--- src/rtl/pmem_pkg.sv ---
// -----------------------------------------------------------------------------
// pmem_pkg
// Shared definitions for the cache-side physical-memory line responder:
// responder state encoding, line/beat geometry and an address-alignment helper.
// No ports (package).
// -----------------------------------------------------------------------------
package pmem_pkg;

    localparam int BEAT_WIDTH  = 64;
    localparam int BURST_BEATS = 4;
    localparam int LINE_WIDTH  = BEAT_WIDTH * BURST_BEATS;
    localparam int OFFSET_BITS = 5;
    localparam int ADDR_WIDTH  = 32;
    localparam int CNT_WIDTH   = $clog2(BURST_BEATS);

    localparam logic [ADDR_WIDTH-1:0] OFFSET_MASK = ADDR_WIDTH'((1 << OFFSET_BITS) - 1);

    typedef enum logic [1:0] {
        IDLE  = 2'd0,
        READ  = 2'd1,
        WRITE = 2'd2,
        DONE  = 2'd3
    } resp_state_t;

    // Clears the byte-within-line offset so bursts always start on a line boundary.
    function automatic logic [ADDR_WIDTH-1:0] line_align(input logic [ADDR_WIDTH-1:0] addr);
        return addr & ~OFFSET_MASK;
    endfunction

endpackage

--- src/rtl/pmem_line_buffer.sv ---
// -----------------------------------------------------------------------------
// pmem_line_buffer
// One cache line held as BURST_BEATS beat-wide slices. Supports a full-line
// load (write requests) and a single-beat write (read bursts), plus a
// beat-indexed read port used to serialize write bursts.
//
// Ports:
//   clk          clock
//   srst_i       synchronous active-high reset, clears the whole line
//   load_en_i    load load_line_i into the entire line
//   load_line_i  full line to load
//   beat_we_i    write beat_data_i into slice beat_idx_i
//   beat_idx_i   slice index for beat write and beat read
//   beat_data_i  beat to write
//   line_o       whole line
//   beat_o       slice selected by beat_idx_i
// -----------------------------------------------------------------------------
module pmem_line_buffer
    import pmem_pkg::*;
(
    input  logic                  clk,
    input  logic                  srst_i,
    input  logic                  load_en_i,
    input  logic [LINE_WIDTH-1:0] load_line_i,
    input  logic                  beat_we_i,
    input  logic [CNT_WIDTH-1:0]  beat_idx_i,
    input  logic [BEAT_WIDTH-1:0] beat_data_i,
    output logic [LINE_WIDTH-1:0] line_o,
    output logic [BEAT_WIDTH-1:0] beat_o
);

    logic [BEAT_WIDTH-1:0] beats [BURST_BEATS];

    generate
        for (genvar gi = 0; gi < BURST_BEATS; gi++) begin : g_slice
            logic [BEAT_WIDTH-1:0] slice_q;

            // A full-line load wins over a beat write; the two never coincide
            // in the responder, but the priority keeps the slice well defined.
            always_ff @(posedge clk) begin
                if (srst_i) begin
                    slice_q <= '0;
                end else if (load_en_i) begin
                    slice_q <= load_line_i[gi*BEAT_WIDTH +: BEAT_WIDTH];
                end else if (beat_we_i && (beat_idx_i == CNT_WIDTH'(gi))) begin
                    slice_q <= beat_data_i;
                end
            end

            assign beats[gi] = slice_q;
            assign line_o[gi*BEAT_WIDTH +: BEAT_WIDTH] = slice_q;
        end
    endgenerate

    assign beat_o = beats[beat_idx_i];

endmodule

--- src/rtl/pmem_line_responder.sv ---
// -----------------------------------------------------------------------------
// pmem_line_responder
// Responder end of the cache-to-physical-memory line interface. Takes 256-bit
// line read/write requests and completes them as 4-beat, 64-bit bursts.
// Read beats are reassembled into the line buffer; write lines are serialized
// from it. Completion is a single-cycle pmem_resp pulse.
//
// Build option:
//   PMEM_POSTED_WRITE_EN  when defined, writes respond the cycle after they are
//                         latched and the burst drains in the background; any
//                         new request waits until that burst has finished.
//
// Ports:
//   clk            clock
//   rst            synchronous active-high reset
//   pmem_read      line read request, held until pmem_resp
//   pmem_write     line write request, held until pmem_resp (wins over read)
//   pmem_address   line address, low 5 bits ignored
//   pmem_wdata     write line
//   pmem_rdata     read line, meaningful while pmem_resp
//   pmem_resp      one-cycle completion pulse
//   burst_read     burst read request
//   burst_write    burst write request
//   burst_address  latched line-aligned address
//   burst_wdata    current write beat
//   burst_rdata    current read beat
//   burst_resp     beat handshake
// -----------------------------------------------------------------------------
module pmem_line_responder
    import pmem_pkg::*;
(
    input  logic                  clk,
    input  logic                  rst,
    input  logic                  pmem_read,
    input  logic                  pmem_write,
    input  logic [ADDR_WIDTH-1:0] pmem_address,
    input  logic [LINE_WIDTH-1:0] pmem_wdata,
    output logic [LINE_WIDTH-1:0] pmem_rdata,
    output logic                  pmem_resp,
    output logic                  burst_read,
    output logic                  burst_write,
    output logic [ADDR_WIDTH-1:0] burst_address,
    output logic [BEAT_WIDTH-1:0] burst_wdata,
    input  logic [BEAT_WIDTH-1:0] burst_rdata,
    input  logic                  burst_resp
);

    resp_state_t           state_q, state_d;
    logic [CNT_WIDTH-1:0]  beat_cnt_q, beat_cnt_d;
    logic [ADDR_WIDTH-1:0] addr_q, addr_d;
    logic                  buf_load;
    logic                  buf_beat_we;
    logic                  last_beat;
`ifdef PMEM_POSTED_WRITE_EN
    logic                  posted_resp_q, posted_resp_d;
`endif

    assign last_beat = (beat_cnt_q == CNT_WIDTH'(BURST_BEATS - 1));

    always_ff @(posedge clk) begin
        if (rst) begin
            state_q       <= IDLE;
            beat_cnt_q    <= '0;
            addr_q        <= '0;
`ifdef PMEM_POSTED_WRITE_EN
            posted_resp_q <= 1'b0;
`endif
        end else begin
            state_q       <= state_d;
            beat_cnt_q    <= beat_cnt_d;
            addr_q        <= addr_d;
`ifdef PMEM_POSTED_WRITE_EN
            posted_resp_q <= posted_resp_d;
`endif
        end
    end

    always_comb begin
        state_d       = state_q;
        beat_cnt_d    = beat_cnt_q;
        addr_d        = addr_q;
        buf_load      = 1'b0;
        buf_beat_we   = 1'b0;
`ifdef PMEM_POSTED_WRITE_EN
        posted_resp_d = 1'b0;
`endif
        case (state_q)
            IDLE: begin
                if (pmem_write) begin
                    addr_d        = line_align(pmem_address);
                    beat_cnt_d    = '0;
                    buf_load      = 1'b1;
                    state_d       = WRITE;
`ifdef PMEM_POSTED_WRITE_EN
                    posted_resp_d = 1'b1;
`endif
                end else if (pmem_read) begin
                    addr_d     = line_align(pmem_address);
                    beat_cnt_d = '0;
                    state_d    = READ;
                end
            end
            READ: begin
                if (burst_resp) begin
                    buf_beat_we = 1'b1;
                    // Counter holds on the final beat so it never wraps mid-burst.
                    if (last_beat) begin
                        state_d = DONE;
                    end else begin
                        beat_cnt_d = beat_cnt_q + 1'b1;
                    end
                end
            end
            WRITE: begin
                if (burst_resp) begin
                    if (last_beat) begin
`ifdef PMEM_POSTED_WRITE_EN
                        // Already acknowledged when latched; no second pulse.
                        state_d = IDLE;
`else
                        state_d = DONE;
`endif
                    end else begin
                        beat_cnt_d = beat_cnt_q + 1'b1;
                    end
                end
            end
            DONE: begin
                state_d = IDLE;
            end
            default: begin
                state_d = IDLE;
            end
        endcase
    end

    pmem_line_buffer u_line_buffer (
        .clk         (clk),
        .srst_i      (rst),
        .load_en_i   (buf_load),
        .load_line_i (pmem_wdata),
        .beat_we_i   (buf_beat_we),
        .beat_idx_i  (beat_cnt_q),
        .beat_data_i (burst_rdata),
        .line_o      (pmem_rdata),
        .beat_o      (burst_wdata)
    );

    // All outputs come from registered state only.
    assign burst_read    = (state_q == READ);
    assign burst_write   = (state_q == WRITE);
    assign burst_address = addr_q;
`ifdef PMEM_POSTED_WRITE_EN
    assign pmem_resp     = (state_q == DONE) || posted_resp_q;
`else
    assign pmem_resp     = (state_q == DONE);
`endif

endmodule

--- config.mk ---
export PLATFORM = asap7
export DESIGN_NAME = pmem_line_responder
export DESIGN_NICKNAME = d
export VERILOG_FILES = /design/src/rtl/pmem_pkg.sv /design/src/rtl/pmem_line_buffer.sv /design/src/rtl/pmem_line_responder.sv
export SDC_FILE = /design/constraint.sdc
export NUM_CORES = 1
export LEC_CHECK = 0
export BUFFER_PORTS_ARGS = -buffer_cell BUFx2_ASAP7_75t_R
export CORE_AREA = 1 1 23.6 23.8
export CORNER = TC
export CTS_BUF_LIST = BUFx8_ASAP7_75t_R
export DETAILED_ROUTE_END_ITERATION = 8
export DIE_AREA = 0 0 24.6 24.8
export PLACE_DENSITY = 0.81
export REMOVE_ABC_BUFFERS = 1
export SETUP_SLACK_MARGIN = 10.0
export SLEW_MARGIN = 40
export SYNTH_ARGS = -nofsm -noshare
export SYNTH_HDL_FRONTEND = slang
export SYNTH_SLANG_ARGS = --single-unit
export TNS_END_PERCENT = 10
--- constraint.sdc ---
# times in ps, capacitances in fF
create_clock -name clk -period 370 [get_ports clk]
set_input_delay 74 -clock clk [delete_from_list [all_inputs] [get_ports clk]]
set_output_delay 74 -clock clk [all_outputs]
set_load 2 [all_outputs]
==> impl_metrics.json, run 1 <==
{
  "grt_pass1_wl_um": 12100,
  "nNetsFinal": 3015,
  "synth_cell_types": 22,
  "ys_warn_count": 1,
  "drc": 0,
  "fmax_mhz": 2470,
  "die_w_um": 24.6,
  "dr_total_vias": 22900,
  "hold_buffers": 0,
  "regToRegEndpoint": "u_line_buffer.g_slice[3].slice_q[5]",
  "p_leak_nw": 272,
  "coreArea_um2": 512,
  "min_to": "u_line_buffer.g_slice[2].slice_q[35]",
  "syn_inst": 2027,
  "crit_path_max_incr_delay_ps": 67,
  "numClockSinks": 287,
  "async_flop_share_pct": 0,
  "clockBufferDepth": 3,
  "ant_nets": 0,
  "initial_core_util_pct": 50.0,
  "cts-root-buf": "BUFx8",
  "status": "finished with violations",
  "synth_commonest_cells": "INVx1, DFFHQNx1, AND3x1",
  "path_max_fanout": 11,
  "holdCritStartpoint": "pmem_wdata[163]",
  "path_cells": "BUFx6f > BUFx24 > BUFx12f > NAND2x1 > OA211x2 > AO21x1 > BUFx3",
  "drt-m2-wl_um": 2550,
  "ys_seq_area_share_pct": 32.7,
  "crit_required_ps": 296,
  "syn_to_final_growth_pct": 24.5,
  "rows": 84,
  "netlist_area_um2": 256,
  "maxSlewViolCount": 0,
  "critPathBufInv": 4,
  "hold_class": "primary input to flop",
  "reg2reg_depth": 7,
  "timing.final.crit_share_pct": 109,
  "layout-drive-gt1-share_pct": 38.3,
  "r2r_slack_ps": 31,
  "io_pins": 712,
  "power.density_mw_per_mm2": 8880,
  "place_hpwl_um": 5940,
  "cts.clk_slew.worst_paths_ps": 16,
  "syn_avg_cell_area_um2": 0.126,
  "critPathTopFamily": "buffers and inverters",
  "rsz0062_at_grt": "yes",
  "holdWs_ps": 19.7,
  "drt_iter0_drc": 541,
  "yosysTopAreaCell": "DFFHQNx1",
  "cts_tree": "done",
  "violations": "negative setup slack",
  "rr_startpoint": "beat_cnt_q[0]",
  "ys_ff_latch": 287,
  "clkLatencyLatePin_ps": 84,
  "synth_top_area_share_pct": 32.7,
  "fin_crit_ps": 405,
  "place_congestion": 0.646,
  "total_power_mw": 2.83,
  "die_y_um": 24.8,
  "detail_route.first_pass.iterations": 4,
  "setup_viol": 64,
  "maxSlewHeadroom_pct": 52.0,
  "grt_max_degree": 65,
  "cpMaxStageDelayCell": "DFFHQNx3",
  "h-tree-depth": 2,
  "path_class": "flop to output port",
  "die-area_um2": 610,
  "num_antenna_cells": 0,
  "via_per_inst": 8.05,
  "tightest_slew_ps": 154,
  "cts_buffers": 37,
  "avgRoutedWirePerCell_um": 2.91,
  "top_layer_used": "M7",
  "synthTopCellsByArea": "DFFHQNx1, AOI211x1, AOI21x1",
  "yosysMostFrequentCell": "INVx1",
  "finalHoldViolations": 0,
  "ir_worst_vdd_mv": 2.69,
  "cp_data_arrival_time_ps": 331,
  "worstHoldPathCells": 3,
  "skew_ps": 5.82,
  "m3WireLength_um": 3730,
  "drt-total-wl_um": 8300,
  "worstSetupEndpointType": "output port",
  "finalSetupTns_ps": -1794,
  "synthFlopType": "DFFHQNx1",
  "wl_m4_um": 1490,
  "grt_pass1_vias": 21200,
  "final.setup.worst_slack_ps": -35.1,
  "cp-start-kind": "flop",
  "grt-ovfl-total": 0,
  "maxCapViolations": 0,
  "track_usage_pct": 15.6,
  "io_buffers": 701
}
[layer usage]
layer / up-vias / GRT usage [%]
M5: 2 / 5.61
M3: 2376 / 29.6
M2: 11800 / 34.2
M4: 506 / 7.08
M7: - / 0
M6: 2 / 0
M1: 8232 / -
[what timing repair did]
item | in CTS | in global routing
gates resized for setup | 61 | 20
pin swaps | 7 | 6
setup buffers | 6 | 1
cloned | 6 | 5
setup endpoints to repair | 64 | 65
hold endpoints to repair | 0 | 0
[cells in the final DEF (no fill, tap or decap), types with 67 or more instances in the layout]
cell,instances
AND2x2,68
AND3x1,260
AO21x1,132
AOI211x1,256
AOI21x1,257
BUFx2,664
BUFx3,72
DFFHQNx1,285
INVx1,295
NAND2x1,86
NOR2x1,67
OA211x2,93
[power by group]
part,total [mW],switching (mW),leakage (nW),internal [mW]
logic,0.914,0.507,195,0.407
registers,1.12,0.0736,65.1,1.05
clock network,0.795,0.348,12.1,0.447
[worst min-delay path, cell delays in order]
cell and delay (ps):
BUFx2 16, AOI21x1 11, AOI211x1 16
[state kept, by name, indices dropped and copies added (netlist names)]
name	cells
burst_address	27
state_q	2
u_line_buffer.g_slice.slice_q	256
beat_cnt_q	2
[worst max path at each step]
stage                             start                                  end  slack [ps]  cells past startpoint
after floorplan           beat_cnt_q[0]  u_line_buffer.g_slice[2].slice_q[0]        -909                      4
after global placement    beat_cnt_q[0]                       burst_wdata[8]          25                      6
after global routing      beat_cnt_q[0]                      burst_wdata[47]         -43                      7
final                     beat_cnt_q[0]                      burst_wdata[47]         -35                      7
after CTS                 beat_cnt_q[0]                       burst_wdata[5]         -32                      6
after detailed placement  beat_cnt_q[0]                       burst_wdata[8]          31                      6
[logic make-up after synthesis]
| kind of cell | share of synthesized area [%] |
|---|---|
| compound gates | 38.1 |
| xor+xnor | 0.0626 |
| buf+inv | 12.1 |
| flops | 32.7 |
| other cells | 0.0171 |
| simple gates | 17.1 |
[final cells by class]
type	count	area (µm²)
timing repair buffer	797	66.0
tap	168	4.90
tie	5	0.219
multi-input combinational	1240	142
clock buffer	48	8.40
clock inverter	14	1.01
sequential	287	83.7
fill	2425	193
inverter	290	12.7
[through the flow]
| step | instance area (µm²) | cells | setup WS, ps | util [%] |
|---|---|---|---|---|
| 5_1_grt | 319 | 2849 | -43.0 | 62.3 |
| 4_1_cts | 317 | 2842 | -31.6 | 61.8 |
| 3_5_place_dp | 304 | 2768 | 30.6 | 59.3 |
| 2_1_floorplan | 238 | 1822 | -909 | - |
| 6_report | 319 | 2849 | -35.1 | 62.3 |
| 3_3_place_gp | 304 | 2768 | 24.7 | 59.3 |
Power figures use the tool's default switching activity.
==> run 2: changes to the inputs <==
Settings changed: CORE_AREA 1 1 23.6 23.8 to unset, CORE_ASPECT_RATIO set to 0.6, CORE_UTILIZATION set to 56, CTS_BUF_LIST BUFx8_ASAP7_75t_R to unset, DIE_AREA 0 0 24.6 24.8 to unset, PLACE_DENSITY 0.81 to 0.88.
==> impl_metrics.json, run 2 (synthesized netlist as in run 1, its figures left out) <==
{
  "rows": 61,
  "final_cell_mix": "BUFx2, INVx1, DFFHQNx1",
  "io_pins": 712,
  "drc": 0,
  "drt-m2-wl_um": 2340,
  "syn_to_final_growth_pct": 22.6,
  "layout-drive-gt1-share_pct": 37.5,
  "power.density_mw_per_mm2": 8880,
  "track_usage_pct": 17.2,
  "wl_m4_um": 1530,
  "grt-ovfl-total": 0,
  "holdWs_ps": 14.7,
  "avgRoutedWirePerCell_um": 2.94,
  "largest_reg_flops": 256,
  "fillers": 2041,
  "status": "finished with violations",
  "place_hpwl_um": 5940,
  "timing.final.crit_share_pct": 110,
  "path_class": "flop to output port",
  "grt_pass1_vias": 21700,
  "rsz0062_at_grt": "yes",
  "cpMaxStageDelayCell": "DFFHQNx3",
  "cp_data_arrival_time_ps": 332,
  "path_max_fanout": 20,
  "detail_route.first_pass.iterations": 4,
  "fin_crit_ps": 406,
  "m3WireLength_um": 3660,
  "numClockSinks": 287,
  "final_common_cell": "BUFx2",
  "finalHoldViolations": 0,
  "grt_max_degree": 70,
  "cts.clk_slew.worst_paths_ps": 20,
  "drt_iter0_drc": 459,
  "cts-root-buf": "BUFx8",
  "initial_core_util_pct": 56.5,
  "hold_class": "primary input to flop",
  "die_w_um": 29.6,
  "top_layer_used": "M6",
  "fmax_mhz": 2460,
  "dr_total_vias": 23100,
  "maxSlewHeadroom_pct": 46.4,
  "num_antenna_cells": 0,
  "grt_pass1_wl_um": 11900,
  "ir_worst_vdd_mv": 4.70,
  "rr_startpoint": "beat_cnt_q[0]",
  "finalSetupTns_ps": -1824,
  "worstHoldPathCells": 3,
  "ant_nets": 0,
  "reg2reg_depth": 7,
  "crit_path_max_incr_delay_ps": 78,
  "crit_required_ps": 296,
  "clkLatencyLatePin_ps": 86,
  "path_cells": "BUFx6f > BUFx12f > NAND2x1 > OA211x2 > AO21x1 > BUFx2",
  "holdCritStartpoint": "pmem_wdata[83]",
  "regMostFlops": "u_line_buffer.g_slice.slice_q",
  "fin_cells": 2783,
  "maxCapViolations": 0,
  "die_y_um": 18.6,
  "nNetsFinal": 2977,
  "tightest_slew_ps": 172,
  "dp.cells": 2742,
  "violations": "negative setup slack",
  "place_congestion": 0.614,
  "drt-total-wl_um": 8180,
  "io_buffers": 701,
  "r2r_slack_ps": 14,
  "coreArea_um2": 454,
  "cts_buffers": 16,
  "skew_ps": 8.35,
  "final_core_util_pct": 69.2,
  "p_leak_nw": 266,
  "min_to": "u_line_buffer.g_slice[1].slice_q[19]",
  "via_per_inst": 8.31,
  "hold_buffers": 0,
  "regToRegEndpoint": "u_line_buffer.g_slice[1].slice_q[56]",
  "die-area_um2": 550,
  "final.setup.worst_slack_ps": -36.0,
  "maxSlewViolCount": 0,
  "cp-start-kind": "flop",
  "cts_tree": "done",
  "h-tree-depth": 1,
  "placed_cell_area_um2": 302,
  "setup_viol": 64,
  "worstSetupEndpointType": "output port",
  "clockBufferDepth": 3,
  "final_area_um2": 314
}
[run 2: layout make-up]
class	count	area, µm²	area share [%]
Tap cell	153	4.46	1.42
Clock buffer	25	7.17	2.28
Sequential cell	287	83.7	26.7
Clock inverter	3	0.525	0.167
Tie cell	5	0.219	0.0696
Multi-Input combinational cell	1240	142	45.2
Inverter	290	12.7	4.05
Timing Repair Buffer	780	63.4	20.2
[run 2: report_power, final]
| part | total (mW) | internal [mW] | switching [mW] |
|---|---|---|---|
| clock | 0.760 | 0.418 | 0.342 |
| combinational | 0.909 | 0.401 | 0.509 |
| sequential | 1.12 | 1.04 | 0.0753 |
| total | 2.79 | 1.86 | 0.926 |
[run 2: critical path, delay by kind of cell, from the launching register on]
family	cells	cell delay, ps
DFF	1	78
buffers and inverters	3	82
and+or+nand+nor	1	11
AOI/OAI and AO/OA	2	63
[run 2: worst max path at each step]
| stage | startpoint | end | cells past startpoint |
|---|---|---|---|
| finish | beat_cnt_q[0] | burst_wdata[2] | 6 |
| global route | beat_cnt_q[0] | burst_wdata[15] | 6 |
| CTS | beat_cnt_q[0] | burst_wdata[13] | 7 |
| detailed placement | beat_cnt_q[0] | burst_wdata[14] | 6 |
| global placement | beat_cnt_q[0] | burst_wdata[14] | 6 |
| floorplan | beat_cnt_q[0] | u_line_buffer.g_slice[2].slice_q[0] | 4 |
[run 2: stage by stage]
stage          power [mW]  worst slack, ps
6_report             2.79            -36.0
5_1_grt              2.84            -42.1
4_1_cts              2.78            -34.2
3_5_place_dp         2.03             42.4
3_3_place_gp         2.02             42.4
2_1_floorplan        1.81             -909
[run 2: timing repair]
item / 4_1_cts / 5_1_grt
setup buffers: 5 / 0
gates cloned: 6 / 2
resized for setup: 61 / 7
endpoints found under the setup margin: 65 / 80
pin swaps: 7 / 0
[run 2: per-layer routing]
metal | vias to the layer above | track usage (%)
M2 | 11800 | 36.3
M4 | 621 | 7.89
M6 | 0 | 0
M7 | - | 0
M5 | 2 | 6.99
M1 | 8143 | -
M3 | 2569 | 33.3
==> run 3: changes to the inputs <==
Settings changed: PLACE_DENSITY 0.88 to unset, PLACE_DENSITY_LB_ADDON set to 0.25.
==> impl_metrics.json, run 3 (synthesized netlist as in run 1, its figures left out) <==
{
  "rows": 61,
  "hold_buffers": 0,
  "cp_data_arrival_time_ps": 331,
  "fmax_mhz": 2470,
  "m3_usage_pct": 33.6,
  "setup_viol": 64,
  "num_antenna_cells": 0,
  "ff_latch_area_um2": 83.8,
  "die_w_um": 29.6,
  "maxSlewHeadroom_pct": 31.7,
  "track_usage_pct": 17.3,
  "die_y_um": 18.6,
  "tightest_slew_ps": 219,
  "drt-m2-wl_um": 2470,
  "cts_buffers": 16,
  "path_class": "flop to output port",
  "m3WireLength_um": 3730,
  "r2r_slack_ps": 19,
  "holdWs_ps": 13.8,
  "maxSlewViolCount": 0,
  "reg2reg_depth": 7,
  "dr_total_vias": 23000,
  "power_switching_mw": 0.915,
  "cts-root-buf": "BUFx8",
  "grt_pass1_wl_um": 12000,
  "cts_tree": "done",
  "drt-total-wl_um": 8220,
  "multiInputGateArea_um2": 141,
  "crit_required_ps": 296,
  "detail_route.first_pass.iterations": 7,
  "regToRegEndpoint": "u_line_buffer.g_slice[0].slice_q[30]",
  "die-area_um2": 550,
  "largest_reg_flops": 256,
  "status": "finished with violations",
  "io_buffers": 701,
  "grt-ovfl-total": 0,
  "rsz0062_at_grt": "yes",
  "io_pins": 712,
  "h-tree-depth": 1,
  "grt_max_degree": 92,
  "wl_m4_um": 1370,
  "grt.busiest_layer": "M2",
  "nNetsFinal": 2986,
  "pwr-share-clk_pct": 26.3,
  "regMostFlops": "u_line_buffer.g_slice.slice_q",
  "ant_nets": 0,
  "cts.clk_slew.worst_paths_ps": 19,
  "final_common_cell": "BUFx2",
  "pwr-share-seq_pct": 40.6,
  "final.setup.worst_slack_ps": -35.1,
  "final_cell_mix": "BUFx2, INVx1, DFFHQNx1",
  "worstSetupEndpointType": "output port",
  "drt_iter0_drc": 371,
  "syn_to_final_growth_pct": 23.1,
  "fin_crit_ps": 405,
  "pwr-share-comb_pct": 33.1,
  "coreArea_um2": 454,
  "hold_class": "primary input to flop",
  "m4_usage_pct": 7.19,
  "avgRoutedWirePerCell_um": 2.94,
  "worstHoldPathCells": 3,
  "initial_core_util_pct": 56.5,
  "power.density_mw_per_mm2": 8730,
  "violations": "negative setup slack",
  "timing.final.crit_share_pct": 109,
  "cp-start-kind": "flop",
  "layout-drive-gt1-share_pct": 37.5,
  "drc": 0,
  "p_leak_nw": 271,
  "ir_worst_vdd_mv": 4.08,
  "clkLatencyLatePin_ps": 87,
  "rr_startpoint": "beat_cnt_q[0]",
  "place_congestion": 0.604,
  "maxCapViolations": 0,
  "path_max_fanout": 13,
  "grt_pass1_vias": 21100,
  "numClockSinks": 287,
  "internal_power_mw": 1.84,
  "place_hpwl_um": 5880,
  "holdCritStartpoint": "pmem_wdata[23]",
  "grt_use_m2_pct": 37.2,
  "min_to": "u_line_buffer.g_slice[0].slice_q[23]",
  "fillers": 2286,
  "via_per_inst": 8.23,
  "skew_ps": 8.08,
  "swShare_pct": 33.2,
  "pre_cts_ws_ps": 48.8,
  "finalHoldViolations": 0,
  "clockBufferDepth": 3
}
run 3: changes by cell type in the layout (fill, tap and decap cells not counted), moves of 3 or more:
cell	previous run	this run
BUFx6f	34	25
NAND2x1	86	92
BUFx3	64	52
BUFx2	664	681
BUFx12f	7	18
NAND2x2	6	0
BUFx4f	3	6
run 3: area by class of cell:
cell class | count | share of cell area [%]
repair buffers | 789 | 20.8
flip-flops and latches | 287 | 26.6
tie cells | 5 | 0.0694
well taps | 153 | 1.41
clock buffers | 26 | 2.15
multi-input cells | 1240 | 44.9
clock inverters | 2 | 0.0694
inverters | 290 | 4.05
run 3: routing by layer:
| layer | up-vias | part of all wire [%] |
|---|---|---|
| M7 | - | 0 |
| M6 | 0 | 0.061 |
| M5 | 2 | 7.9 |
| M4 | 628 | 17 |
| M3 | 2365 | 45 |
| M2 | 11800 | 30 |
| M1 | 8161 | - |
run 3: how the worst max path moves through the flow:
stage,start,slack [ps],to,cells past startpoint
global placement,beat_cnt_q[0],50,burst_wdata[62],6
floorplan,beat_cnt_q[0],-909,u_line_buffer.g_slice[2].slice_q[0],4
CTS,beat_cnt_q[0],-30,burst_wdata[62],6
detailed placement,beat_cnt_q[1],49,u_line_buffer.g_slice[1].slice_q[60],6
finish,beat_cnt_q[0],-35,burst_wdata[15],6
global route,beat_cnt_q[0],-44,burst_wdata[62],6
run 3: worst max-delay path, stage by stage (launching register included):
cell and delay [ps]:
DFFHQNx3 76, BUFx6f 29, BUFx12f 20, BUFx12f 27
OA211x2 32, AO21x1 25, BUFx3 23
run 3: timing repair:
item | 4_1_cts | 5_1_grt
setup endpoints to repair | 64 | 66
cloned | 12 | 1
resized for setup | 83 | 7
setup buffers | 7 | 2
pin swaps | 4 | 0
run 3: stage by stage:
step	total power, mW	utilization, %	instance area (µm²)	cells	setup TNS (ps)
global placement	2.01	66.5	301	2740	0
floorplan	1.81	-	238	1822	-278773
finish	2.75	69.5	315	2792	-1776
global route	2.81	69.5	315	2792	-2446
detailed placement	2.02	66.5	301	2740	0
CTS	2.74	69.2	314	2787	-1674
run 3: power by group through the flow:
| stage | Clock [mW] | Sequential, mW | Combinational (mW) |
|---|---|---|---|
| floorplan | 0 | 1.15 | 0.662 |
| global placement | 0 | 1.15 | 0.867 |
| detailed placement | 0 | 1.15 | 0.876 |
| CTS | 0.721 | 1.12 | 0.902 |
| global route | 0.746 | 1.12 | 0.946 |
| finish | 0.723 | 1.12 | 0.911 |
